## src/rtl/nodemem_arbiter.sv

```systemverilog
// Three-requester round-robin arbiter that serialises 16-bit word accesses
// onto a byte-wide node memory with one-cycle read latency.
module nodemem_arbiter #(
    parameter int ADDR_WIDTH = 11,
    parameter int MEM_WIDTH  = 8,
    parameter int WORD_WIDTH = 16
) (
    input  logic                    clock,
    input  logic                    rst,
    input  logic                    en,
    input  logic [2:0]              req,
    input  logic [2:0]              req_wr,
    input  logic [3*ADDR_WIDTH-1:0] req_addr,
    input  logic [3*WORD_WIDTH-1:0] req_wdata,
    output logic [2:0]              ack,
    output logic [WORD_WIDTH-1:0]   rdata,
    output logic                    busy,
    output logic [1:0]              gnt_id,
    output logic [ADDR_WIDTH-1:0]   mem_addr,
    output logic                    mem_wr_en,
    output logic [MEM_WIDTH-1:0]    mem_wdata,
    input  logic [MEM_WIDTH-1:0]    mem_rdata
);

    typedef enum logic [1:0] {IDLE, LO, HI, ACK} state_t;

    state_t                          state;
    logic [1:0]                      rr_ptr;
    logic [1:0]                      pick;
    logic                            found;
    logic [2:0]                      idx;
    logic                            sel_wr;
    logic [ADDR_WIDTH-1:0]           sel_addr;
    logic [WORD_WIDTH-1:0]           sel_wdata;
    logic                            lat_wr;
    logic [ADDR_WIDTH-1:0]           lat_addr;
    logic [WORD_WIDTH-MEM_WIDTH-1:0] lat_wdata_hi;
    logic [MEM_WIDTH-1:0]            lo_byte;
    logic [WORD_WIDTH-1:0]           rdata_hold;
    logic                            wr_strobe;

    // Round-robin search starting at rr_ptr, wrapping modulo 3.
    always_comb begin
        pick  = rr_ptr;
        found = 1'b0;
        idx   = '0;
        for (int unsigned k = 0; k < 3; k++) begin
            idx = {1'b0, rr_ptr} + 3'(k);
            if (idx >= 3'd3)
                idx = idx - 3'd3;
            if (!found && req[idx]) begin
                pick  = idx[1:0];
                found = 1'b1;
            end
        end
    end

    always_comb begin
        sel_wr    = req_wr[0];
        sel_addr  = req_addr[0 +: ADDR_WIDTH];
        sel_wdata = req_wdata[0 +: WORD_WIDTH];
        for (int unsigned i = 0; i < 3; i++) begin
            if (pick == 2'(i)) begin
                sel_wr    = req_wr[i];
                sel_addr  = req_addr[i*ADDR_WIDTH +: ADDR_WIDTH];
                sel_wdata = req_wdata[i*WORD_WIDTH +: WORD_WIDTH];
            end
        end
    end

    always_ff @(posedge clock) begin
        if (rst) begin
            state        <= IDLE;
            rr_ptr       <= '0;
            ack          <= '0;
            gnt_id       <= 2'd3;
            mem_addr     <= '0;
            mem_wdata    <= '0;
            wr_strobe    <= 1'b0;
            lat_wr       <= 1'b0;
            lat_addr     <= '0;
            lat_wdata_hi <= '0;
            lo_byte      <= '0;
            rdata_hold   <= '0;
        end else begin
            ack <= '0;
            case (state)
                IDLE: begin
                    if (en && found) begin
                        state        <= LO;
                        gnt_id       <= pick;
                        lat_wr       <= sel_wr;
                        lat_addr     <= sel_addr;
                        lat_wdata_hi <= sel_wdata[WORD_WIDTH-1:MEM_WIDTH];
                        mem_addr     <= sel_addr;
                        mem_wdata    <= sel_wdata[MEM_WIDTH-1:0];
                        wr_strobe    <= sel_wr;
                    end
                end
                LO: begin
                    state     <= HI;
                    mem_addr  <= lat_addr + 1'b1;
                    mem_wdata <= lat_wdata_hi;
                    wr_strobe <= lat_wr;
                end
                HI: begin
                    state     <= ACK;
                    wr_strobe <= 1'b0;
                    ack       <= 3'b001 << gnt_id;
                    if (!lat_wr)
                        lo_byte <= mem_rdata;
                end
                ACK: begin
                    state  <= IDLE;
                    gnt_id <= 2'd3;
                    rr_ptr <= (gnt_id == 2'd2) ? 2'd0 : gnt_id + 2'd1;
                    if (!lat_wr)
                        rdata_hold <= {mem_rdata, lo_byte};
                end
                default: state <= IDLE;
            endcase
        end
    end

    // High byte only arrives during ACK, so the read word is assembled
    // combinationally there and held from the register afterwards.
    assign rdata = (state == ACK && !lat_wr) ? {mem_rdata, lo_byte} : rdata_hold;

    // Gating with rst keeps an aborted transaction from writing on the reset edge.
    assign mem_wr_en = wr_strobe & ~rst;
    assign busy      = (state != IDLE);

endmodule

```

## config.mk

```make
export PLATFORM = asap7
export DESIGN_NAME = nodemem_arbiter
export DESIGN_NICKNAME = d
export VERILOG_FILES = /design/src/rtl/nodemem_arbiter.sv
export SDC_FILE = /design/constraint.sdc
export NUM_CORES = 1
export LEC_CHECK = 0
export BUFFER_PORTS_ARGS = -buffer_cell BUFx2_ASAP7_75t_R
export CORE_AREA = 1 1 13.7 10.7
export CORNER = TC
export DETAILED_ROUTE_END_ITERATION = 7
export DIE_AREA = 0 0 14.7 11.7
export GPL_ROUTABILITY_DRIVEN = 0
export GPL_TIMING_DRIVEN = 0
export PLACE_DENSITY = 0.73
export SETUP_SLACK_MARGIN = 20.0
export SLEW_MARGIN = 0
export SYNTH_ARGS = -nofsm -noshare
export SYNTH_HDL_FRONTEND = slang
export SYNTH_SLANG_ARGS = --single-unit
```

## constraint.sdc

```tcl
# times in ps, capacitances in fF
create_clock -name clock -period 770 [get_ports clock]
set_clock_uncertainty 15 [all_clocks]
set_input_delay 115.5 -clock clock [delete_from_list [all_inputs] [get_ports clock]]
set_output_delay 115.5 -clock clock [all_outputs]
set_load 0.5 [all_outputs]
```

==> run_results.csv, run 1 <==
group,metric,value,unit
global_routing,grtUsageTotal,9.89,%
timing,min_period_over_period,60.9,%
finish,antenna_cells,0,
floorplan,fp.dieW,14.7,µm
finish,utilization,61.0,%
power_and_ir_drop,p_per_area,3970,nW/µm²
global_routing,grt_max_degree,15,
clocking,ctsHoldBuffers,0,
timing,max_freq,2130,MHz
setup_path,rr_worst_depth,7,
timing,setup_viol,0,
placed_design,dpl_worst_slack,358,ps
detailed_routing,drc,0,
logic_synthesis,avgSynthCellArea,0.128,µm²
clocking,clk_latency,64,ps
global_routing,grt_overflow,0,
logic_synthesis,synthDistinctLibCells,31,
setup_path,crit_path_start_kind,"flop",
flow_run,cap_violations,0,
clocking,cts_sinks,73,
detailed_routing,wirelength,1.39,mm
detailed_routing,num_vias,4747,
global_routing,m2_usage,22.8,%
setup_path,required,640,ps
timing,rsz0062_at_grt,"false",
detailed_routing,drtIter0Drc,98,
global_routing,grt_use_m4,3.64,%
logic_synthesis,synth_ff_type,"DFFHQNx1",
detailed_routing,first_pass_iters,4,
clocking,clk_path_buf_depth,2,
timing,slew_viol_final,0,
setup_path,arrival,338,ps
logic_synthesis,syn_nets,557,
timing,slew_headroom,65.0,%
floorplan,start_util,49.2,%
min_path,whs_path_depth,1,
clocking,cts-resized-gates,0,
finish,fin_nets,706,
global_routing,grt_pass1_vias,4708,
clocking,postCtsSetupRepairBufs,0,
logic_synthesis,syn_inst,459,
clocking,numCtsBuffers,9,
placed_design,portBuffers,138,
timing,finalWorstSetupSlack,301,ps
timing,worst_pin_slew,112,ps
placed_design,place_hpwl,1.12,mm
power_and_ir_drop,ir_drop,0.00117,V
detailed_routing,postRouteAntennaNets,0,
floorplan,rows,35,
power_and_ir_drop,leakagePower,0.0668,µW
clocking,cts_tree,"done",
timing,layout_min_cycle_time,469,ps
floorplan,ios,140,
setup_path,worst_setup_path_end_kind,"output port",
setup_path,worstSetupPathType,"reg -> out",
clocking,path_clk_slew,25,ps
detailed_routing,drt-vias-per-instance,6.95,
global_routing,grt_pass1_wl,2.17,mm
logic_synthesis,ys_ff_latch,73,
clocking,htreeDepth,3,
floorplan,die_area,172,µm²
logic_synthesis,async_reset_ff_share,0,%
timing,hold_viol_final,0,
finish,syn_to_final_growth,23.9,%
min_path,hold_path_class,"reg -> reg",
floorplan,die_h,11.7,µm
clocking,root_buffer,"BUFx4",
finish,drive_gt1_share,57.1,%
logic_synthesis,yosysWarningCount,1,
global_routing,busiest_layer,"M2",
logic_synthesis,synth-seq-area-share,36.2,%
setup_path,cp_max_fo,10,
status,status,"completed",
global_routing,grt_use_m3,18.2,%
detailed_routing,wl_per_cell,2.04,µm
timing,setup-tns-final,0,ps
floorplan,core,119,µm²
logic_synthesis,syn_area,58.8,µm²
routing by layer:
metal	vias to the layer above	wire length (µm)
M1	1890	-
M2	2435	545
M3	313	614
M4	109	135
M5	0	96
M6	0	0
M7	-	0
metrics by stage:
step | power, µW | hold WS [ps] | instances | cell area (µm²)
floorplan | 188 | 40.2 | 459 | 58.8
global placement | 210 | 42.2 | 667 | 70.9
detailed placement | 210 | 42.4 | 667 | 70.9
CTS | 291 | 42.6 | 683 | 72.8
global route | 298 | 43.0 | 683 | 72.8
finish | 289 | 42.5 | 683 | 72.8
critical path, cell delays in order (launching register included):
cell and delay (ps):
DFFHQNx1 52, BUFx2 35, NOR2x1 37, NAND2x1 45, BUFx2 50, OA21x2 33, BUFx2 18
power breakdown:
part           leakage (µW)  total, µW  internal [µW]  switching (µW)
Combinational        0.0481       74.7           41.1            33.6
Sequential           0.0163        131            125            5.53
Clock               0.00251       83.5           38.5            45.1
cell usage in the layout, fill, tap and decap left out, types with 3 or more instances in the layout:
| cell type | instances |
|---|---|
| BUFx3 | 5 |
| OR2x2 | 28 |
| NAND2x1 | 28 |
| AND3x1 | 16 |
| AOI21x1 | 16 |
| AND4x1 | 3 |
| XOR2x2 | 4 |
| AND2x2 | 52 |
| OAI21x1 | 9 |
| BUFx4 | 9 |
| OAI22x1 | 3 |
| INVx1 | 30 |
| NOR2x1 | 26 |
| OA21x2 | 42 |
| AOI22x1 | 4 |
| OA22x2 | 8 |
| OA31x2 | 9 |
| AO32x1 | 16 |
| OA211x2 | 17 |
| BUFx2 | 162 |
| OR3x1 | 14 |
| AO21x1 | 18 |
| DFFHQNx1 | 73 |
synthesized netlist by cell type, types with 3 or more instances:
master    number  area [µm²]
AO32x1        16        1.87
AOI22x1        4       0.583
BUFx2         24        1.75
DFFHQNx1      73        21.3
NAND2x1       28        2.45
BUFx3          5       0.437
OA211x2       17        1.98
AOI21x1       16        1.87
OA31x2         9        1.97
AO21x1        18        1.57
AND3x1        16        1.40
OR2x2         28        2.45
OAI22x1        3       0.437
OA21x2        42        4.29
AND2x2        52        4.55
AND4x1         3       0.306
NOR2x1        26        2.27
INVx1         30        1.31
XOR2x2         4       0.642
OAI21x1        9        1.05
OA22x2         8        1.17
OR3x1         14        1.22
logic make-up (layout without fill, tap and decap cells):
logic type,count (synthesis),after routing,share of synthesized area (%)
AND/OR/NAND/NOR,172,172,25.9
AO/OA/AOI/OAI,147,147,30.2
flip-flops,73,73,36.2
buffers and inverters,62,216,6.40
XOR/XNOR,5,5,1.36
layout make-up:
class	count	area, µm²
flip-flops and latches	73	21.3
multi-input cells	324	33.8
inverters	32	1.43
repair buffers	138	10.1
clock inverters	6	0.583
plain buffers	30	2.33
clock buffers	10	1.36
fillers	680	46.6
well taps	70	2.04
worst paths after layout:
check / from / end / slack (ps)
max: state[0] / rdata[8] / 301
min: lat_addr[8] / lat_addr[8] / 43
min reg2reg: lat_addr[8] / lat_addr[8] / 43
max reg2reg: rr_ptr[0] / mem_addr[8] / 423
registers in the layout, indices dropped and copies added (netlist names):
register / cells
mem_addr: 11
wr_strobe: 1
lat_wr: 1
gnt_id: 2
rr_ptr: 2
mem_wdata: 8
lo_byte: 8
rdata_hold: 16
state: 2
ack: 3
lat_wdata_hi: 8
lat_addr: 11
(Power assumes the default switching activity.)
==> inputs of run 2 (changes only) <==
CORE_AREA = 1 1 13.9 10.9   (was 1 1 13.7 10.7)
DIE_AREA = 0 0 14.9 11.9   (was 0 0 14.7 11.7)
PLACE_DENSITY = 0.74   (was 0.73)
clock period = 430 ps   (was 770 ps; I/O delays follow)
==> run 2 against run 1 <==
Largest power group unchanged. Non-clock buffer count unchanged. Register-to-register slack got worse by 340 ps. Flip-flop and latch count unchanged. Combinational power increased by 79%. Critical path depth unchanged. First-iteration DRC count is 36% lower. Core utilization decreased by 2.4 points. Count of clock-buffer cells in the layout increased by 2. Worst setup slack worse by 260 ps. Sequential power rose by 79%. Critical endpoint is now rdata[9]. Sequential share of layout area fell by 0.14 points. Clock power up 95%.
==> run_results.csv, run 2 (synthesized netlist as in run 1, its figures left out) <==
group,metric,value,unit
floorplan,start_util,47.1,%
detailed_routing,postRouteAntennaNets,0,
clocking,ctsHoldBuffers,0,
finish,antenna_cells,0,
detailed_routing,wl_m3,635,µm
clocking,path_clk_slew,25,ps
placed_design,place_hpwl,1.14,mm
timing,rsz0062_at_grt,"false",
clocking,cts-resized-gates,1,
global_routing,grtUsageTotal,9.69,%
timing,setup-tns-final,0,ps
clocking,postCtsSetupRepairBufs,0,
power_and_ir_drop,p_switching,148,µW
floorplan,fp.dieW,14.9,µm
finish,fin_nets,706,
global_routing,grt_use_m3,18.9,%
power_and_ir_drop,seqPwrFrac,44.2,%
setup_path,worst_setup_path_end_kind,"output port",
clocking,htreeDepth,3,
floorplan,core,125,µm²
status,status,"completed",
timing,max_freq,2550,MHz
finish,regMostFlops,"rdata_hold",
detailed_routing,wl_m4,143,µm
power_and_ir_drop,ir_drop,0.00234,V
timing,min_period_over_period,91.2,%
clocking,numCtsBuffers,9,
setup_path,arrival,313,ps
setup_path,critical_path.cell_chain,"BUFx2, NOR2x2, NAND2x2, BUFx2, OA21x2, BUFx2",
global_routing,grt_use_m4,3.43,%
detailed_routing,wl_m2,542,µm
placed_design,dp_cells,669,
floorplan,die_h,11.9,µm
global_routing,grt_max_degree,14,
finish,largest_reg_flops,16,
timing,slew_headroom,69.6,%
timing,worst_pin_slew,97.2,ps
clocking,clk_path_buf_depth,2,
finish,reg_top3,"rdata_hold: 16 flops, lat_addr: 11 flops, mem_addr: 11 flops",
floorplan,die_area,177,µm²
global_routing,grt_pass1_wl,2.17,mm
global_routing,busiest_layer,"M2",
clocking,clk_latency,65,ps
timing,layout_min_cycle_time,392,ps
clocking,cts_sinks,73,
finish,syn_to_final_growth,24.5,%
detailed_routing,drt-vias-per-instance,7.07,
setup_path,slowest_delay,52,ps
detailed_routing,wirelength,1.42,mm
global_routing,grt_pass1_vias,4804,
setup_path,required,351,ps
floorplan,ios,140,
setup_path,cpMostUsedCell,"BUFx2",
timing,setup_viol,0,
placed_design,dpl_cell_area,71.0,µm²
timing,hold_viol_final,0,
detailed_routing,drc,0,
min_path,hold_path_class,"in -> reg",
power_and_ir_drop,intPower,383,µW
finish,mostFrequentLayoutCell,"BUFx2",
power_and_ir_drop,pwr-share-clk,30.6,%
clocking,root_buffer,"BUFx4",
finish,layout_common_cells,"BUFx2, DFFHQNx1, AND2x2",
placed_design,portBuffers,138,
floorplan,rows,36,
power_and_ir_drop,pwr-share-comb,25.2,%
setup_path,cp_max_fo,10,
power_and_ir_drop,leakagePower,0.0673,µW
clocking,cts_tree,"done",
detailed_routing,num_vias,4843,
detailed_routing,first_pass_iters,3,
finish,final_cells,685,
global_routing,m2_usage,21.4,%
global_routing,grt_overflow,0,
setup_path,cp_slowest_cell,"DFFHQNx1",
setup_path,worstSetupPathType,"reg -> out",
setup_path,crit_path_start_kind,"flop",
detailed_routing,wl_per_cell,2.07,µm
timing,slew_viol_final,0,
detailed_routing,drtIter0Drc,63,
finish,fin_area,73.2,µm²
finish,drive_gt1_share,57.4,%
flow_run,cap_violations,0,
power_and_ir_drop,p_per_area,7260,nW/µm²
power_and_ir_drop,swShare,27.9,%
==> run 2: cell count changes in the layout (fill, tap and decap cells not counted) <==
cell / before / now
NOR2x1: 26 / 25
NOR2x2: 0 / 1
NAND2x1: 28 / 27
BUFx10: 0 / 2
NAND2x2: 0 / 1
INVx6: 2 / 0
==> run 2: worst max-delay path, delay by kind of cell, from the launching register on <==
kind | cells | cell delay (ps)
and+or+nand+nor | 2 | 59
buffers and inverters | 3 | 101
DFF | 1 | 52
AOI/OAI and AO/OA | 1 | 33
==> run 2: cell type report <==
cell class | instances | area (µm²)
fill | 688 | 51.7
multi-input combinational | 324 | 33.9
sequential | 73 | 21.3
timing repair buffer | 138 | 10.1
buffer | 30 | 2.33
tap | 72 | 2.10
clock buffer | 12 | 1.76
inverter | 32 | 1.43
clock inverter | 4 | 0.350
==> run 2: per-stage QoR <==
stage	hold WS (ps)	total power [µW]	util (%)	worst slack (ps)
after floorplan	40.2	337	-	117
after CTS	11.2	532	58.5	22.5
after global routing	10.1	545	58.6	25.0
final	11.4	532	58.6	37.8
after global placement	41.9	375	56.8	76.5
after detailed placement	42.3	377	56.8	74.2
==> run 2: routing by layer <==
layer / vias to the layer above / part of all wire, %
M7: - / 0
M4: 109 / 10
M6: 0 / 0
M5: 0 / 6.8
M2: 2520 / 38
M3: 324 / 45
M1: 1890 / -
==> run 2: worst paths after layout <==
path | from | endpoint | slack (ps) | depth (start not counted)
hold reg to reg | lat_addr[8] | lat_addr[8] | 42 | 1
hold / removal | req_addr[15] | lat_addr[4] | 11 | 3
setup reg to reg | rr_ptr[0] | mem_addr[8] | 86 | 7
setup / recovery | state[0] | rdata[9] | 38 | 6
==> run 2: power groups by stage <==
stage | logic (µW) | clock network [µW] | registers, µW
final | 134 | 163 | 235
after global routing | 141 | 169 | 236
after CTS | 134 | 163 | 235
after detailed placement | 134 | 0 | 243
after global placement | 132 | 0 | 243
after floorplan | 95.3 | 0 | 242
==> inputs of run 3 (changes only) <==
CORE_AREA = 1 1 11.3 13.5   (was 1 1 13.9 10.9)
DIE_AREA = 0 0 12.3 14.5   (was 0 0 14.9 11.9)
PLACE_DENSITY = 0.73   (was 0.74)
==> run 3 against run 2 <==
Register-to-register slack gained 3 ps. Count of clock-buffer cells in the layout grew 4. Total power shrank 2.8%. Largest cell class unchanged. Sequential share of layout area shrank 0.15 points. Highest routed layer unchanged. Critical path type unchanged. Flip-flop and latch count is the same. Combinational power is essentially flat.
==> run_results.csv, run 3 (synthesized netlist as in run 1, its figures left out) <==
group,metric,value,unit
floorplan,die_h,14.5,µm
finish,fin_nets,706,
global_routing,grt_pass1_wl,2.22,mm
setup_path,rr_worst_depth,7,
min_path,hold_path_class,"in -> reg",
finish,largest_reg_flops,16,
timing,rsz0062_at_grt,"false",
finish,syn_to_final_growth,25.1,%
min_path,whs_path_depth,3,
setup_path,ff2ff_setup_slack,88,ps
timing,worst_pin_slew,108,ps
clocking,cts_tree,"done",
floorplan,die_area,178,µm²
setup_path,slowest_delay,51,ps
detailed_routing,wl_per_cell,2.04,µm
setup_path,cp_max_fo,10,
placed_design,portBuffers,138,
setup_path,crit_path_start_kind,"flop",
setup_path,cp_slowest_cell,"DFFHQNx1",
clocking,clk_path_buf_depth,2,
finish,antenna_cells,0,
clocking,root_buffer,"BUFx4",
finish,utilization,57.7,%
global_routing,grt_max_degree,12,
placed_design,place_hpwl,1.15,mm
power_and_ir_drop,leakagePower,0.0669,µW
global_routing,grt_overflow,0,
finish,regMostFlops,"rdata_hold",
setup_path,worstSetupPathType,"reg -> out",
timing,max_freq,2570,MHz
setup_path,cpMostUsedCell,"BUFx2",
detailed_routing,drt-vias-per-instance,6.66,
floorplan,ios,140,
detailed_routing,num_vias,4696,
timing,layout_min_cycle_time,389,ps
detailed_routing,wirelength,1.44,mm
finish,reg_top3,"rdata_hold: 16 flops, lat_addr: 11 flops, mem_addr: 11 flops",
setup_path,required,351,ps
power_and_ir_drop,ir_drop,0.00241,V
floorplan,start_util,46.1,%
timing,setup_viol,0,
timing,slew_viol_final,0,
clocking,htreeDepth,3,
floorplan,fp.dieW,12.3,µm
floorplan,core,127,µm²
floorplan,rows,46,
detailed_routing,first_pass_iters,3,
timing,min_period_over_period,90.6,%
placed_design,dpl_cell_area,71.5,µm²
detailed_routing,drc,0,
global_routing,grt_pass1_vias,4666,
clocking,postCtsSetupRepairBufs,0,
clocking,cts_sinks,73,
timing,setup-tns-final,0,ps
finish,fin_area,73.6,µm²
setup_path,critical_path.cell_chain,"BUFx2, NOR2x2, NAND2x2, BUFx2, OA21x2, BUFx2",
flow_run,cap_violations,0,
global_routing,grtUsageTotal,9.83,%
status,status,"completed",
timing,slew_headroom,66.2,%
clocking,numCtsBuffers,9,
clocking,path_clk_slew,23,ps
detailed_routing,drtIter0Drc,103,
finish,drive_gt1_share,57.4,%
timing,hold_viol_final,0,
setup_path,arrival,310,ps
power_and_ir_drop,p_per_area,7020,nW/µm²
finish,mostFrequentLayoutCell,"BUFx2",
finish,nFillCells,729,
finish,layout_common_cells,"BUFx2, DFFHQNx1, AND2x2",
clocking,clk_latency,63,ps
setup_path,worst_setup_path_end_kind,"output port",
detailed_routing,postRouteAntennaNets,0,
==> run 3: cell count changes in the layout (fill, tap and decap cells not counted) <==
cell    change
INVx3       -2
BUFx2       +2
BUFx24      -1
BUFx4f      +2
BUFx10      +1
INVx5       -2
==> run 3: where the power goes <==
part	switching (µW)	internal (µW)	leakage (µW)	total, µW
combinational	60.4	73.6	0.0482	134
sequential	9.96	225	0.0163	235
clock	68.0	79.5	0.00240	148
total	138	378	0.0669	517
==> run 3: area by class of cell <==
cell class,count,area [µm²],area share [%]
inverters,32,1.43,1.94
plain buffers,30,2.33,3.17
repair buffers,138,10.1,13.7
flip-flops and latches,73,21.3,28.9
well taps,92,2.68,3.65
clock buffers,16,1.91,2.60
multi-input cells,324,33.9,46.0
==> run 3: final timing paths <==
kind	from	endpoint
max	state[0]	rdata[8]
min	req_addr[15]	mem_addr[4]
max reg2reg	rr_ptr[0]	mem_addr[7]
min reg2reg	lat_addr[8]	lat_addr[8]
==> run 3: what timing repair did <==
action	in CTS	in global routing
gates resized for setup	1	1
setup endpoints to repair	4	8
endpoints found under the hold margin	0	0
hold buffers	0	0
==> run 3: routing by layer <==
layer / vias up / GRT usage (%) / routed length (µm)
M6: 0 / 0 / 0
M3: 264 / 20.5 / 707
M4: 101 / 2.62 / 113
M7: - / 0 / 0
M2: 2441 / 19.3 / 498
M5: 0 / 5.44 / 116
M1: 1890 / - / -
==> run 3: stage by stage <==
stage	hold WS (ps)	setup slack, ps	std cells	power, µW
after CTS	13.1	26.1	705	518
final	14.0	40.5	705	517
after global routing	13.2	28.7	705	531
after global placement	41.9	70.6	689	376
after floorplan	40.2	117	459	337
after detailed placement	42.5	66.9	689	377
==> run 3: worst max-delay path: cells and delay by family (launching register included) <==
kind / cells / cell delay, ps
AOI/OAI and AO/OA: 1 / 33
and+or+nand+nor: 2 / 58
buffers and inverters: 3 / 100
DFF: 1 / 51
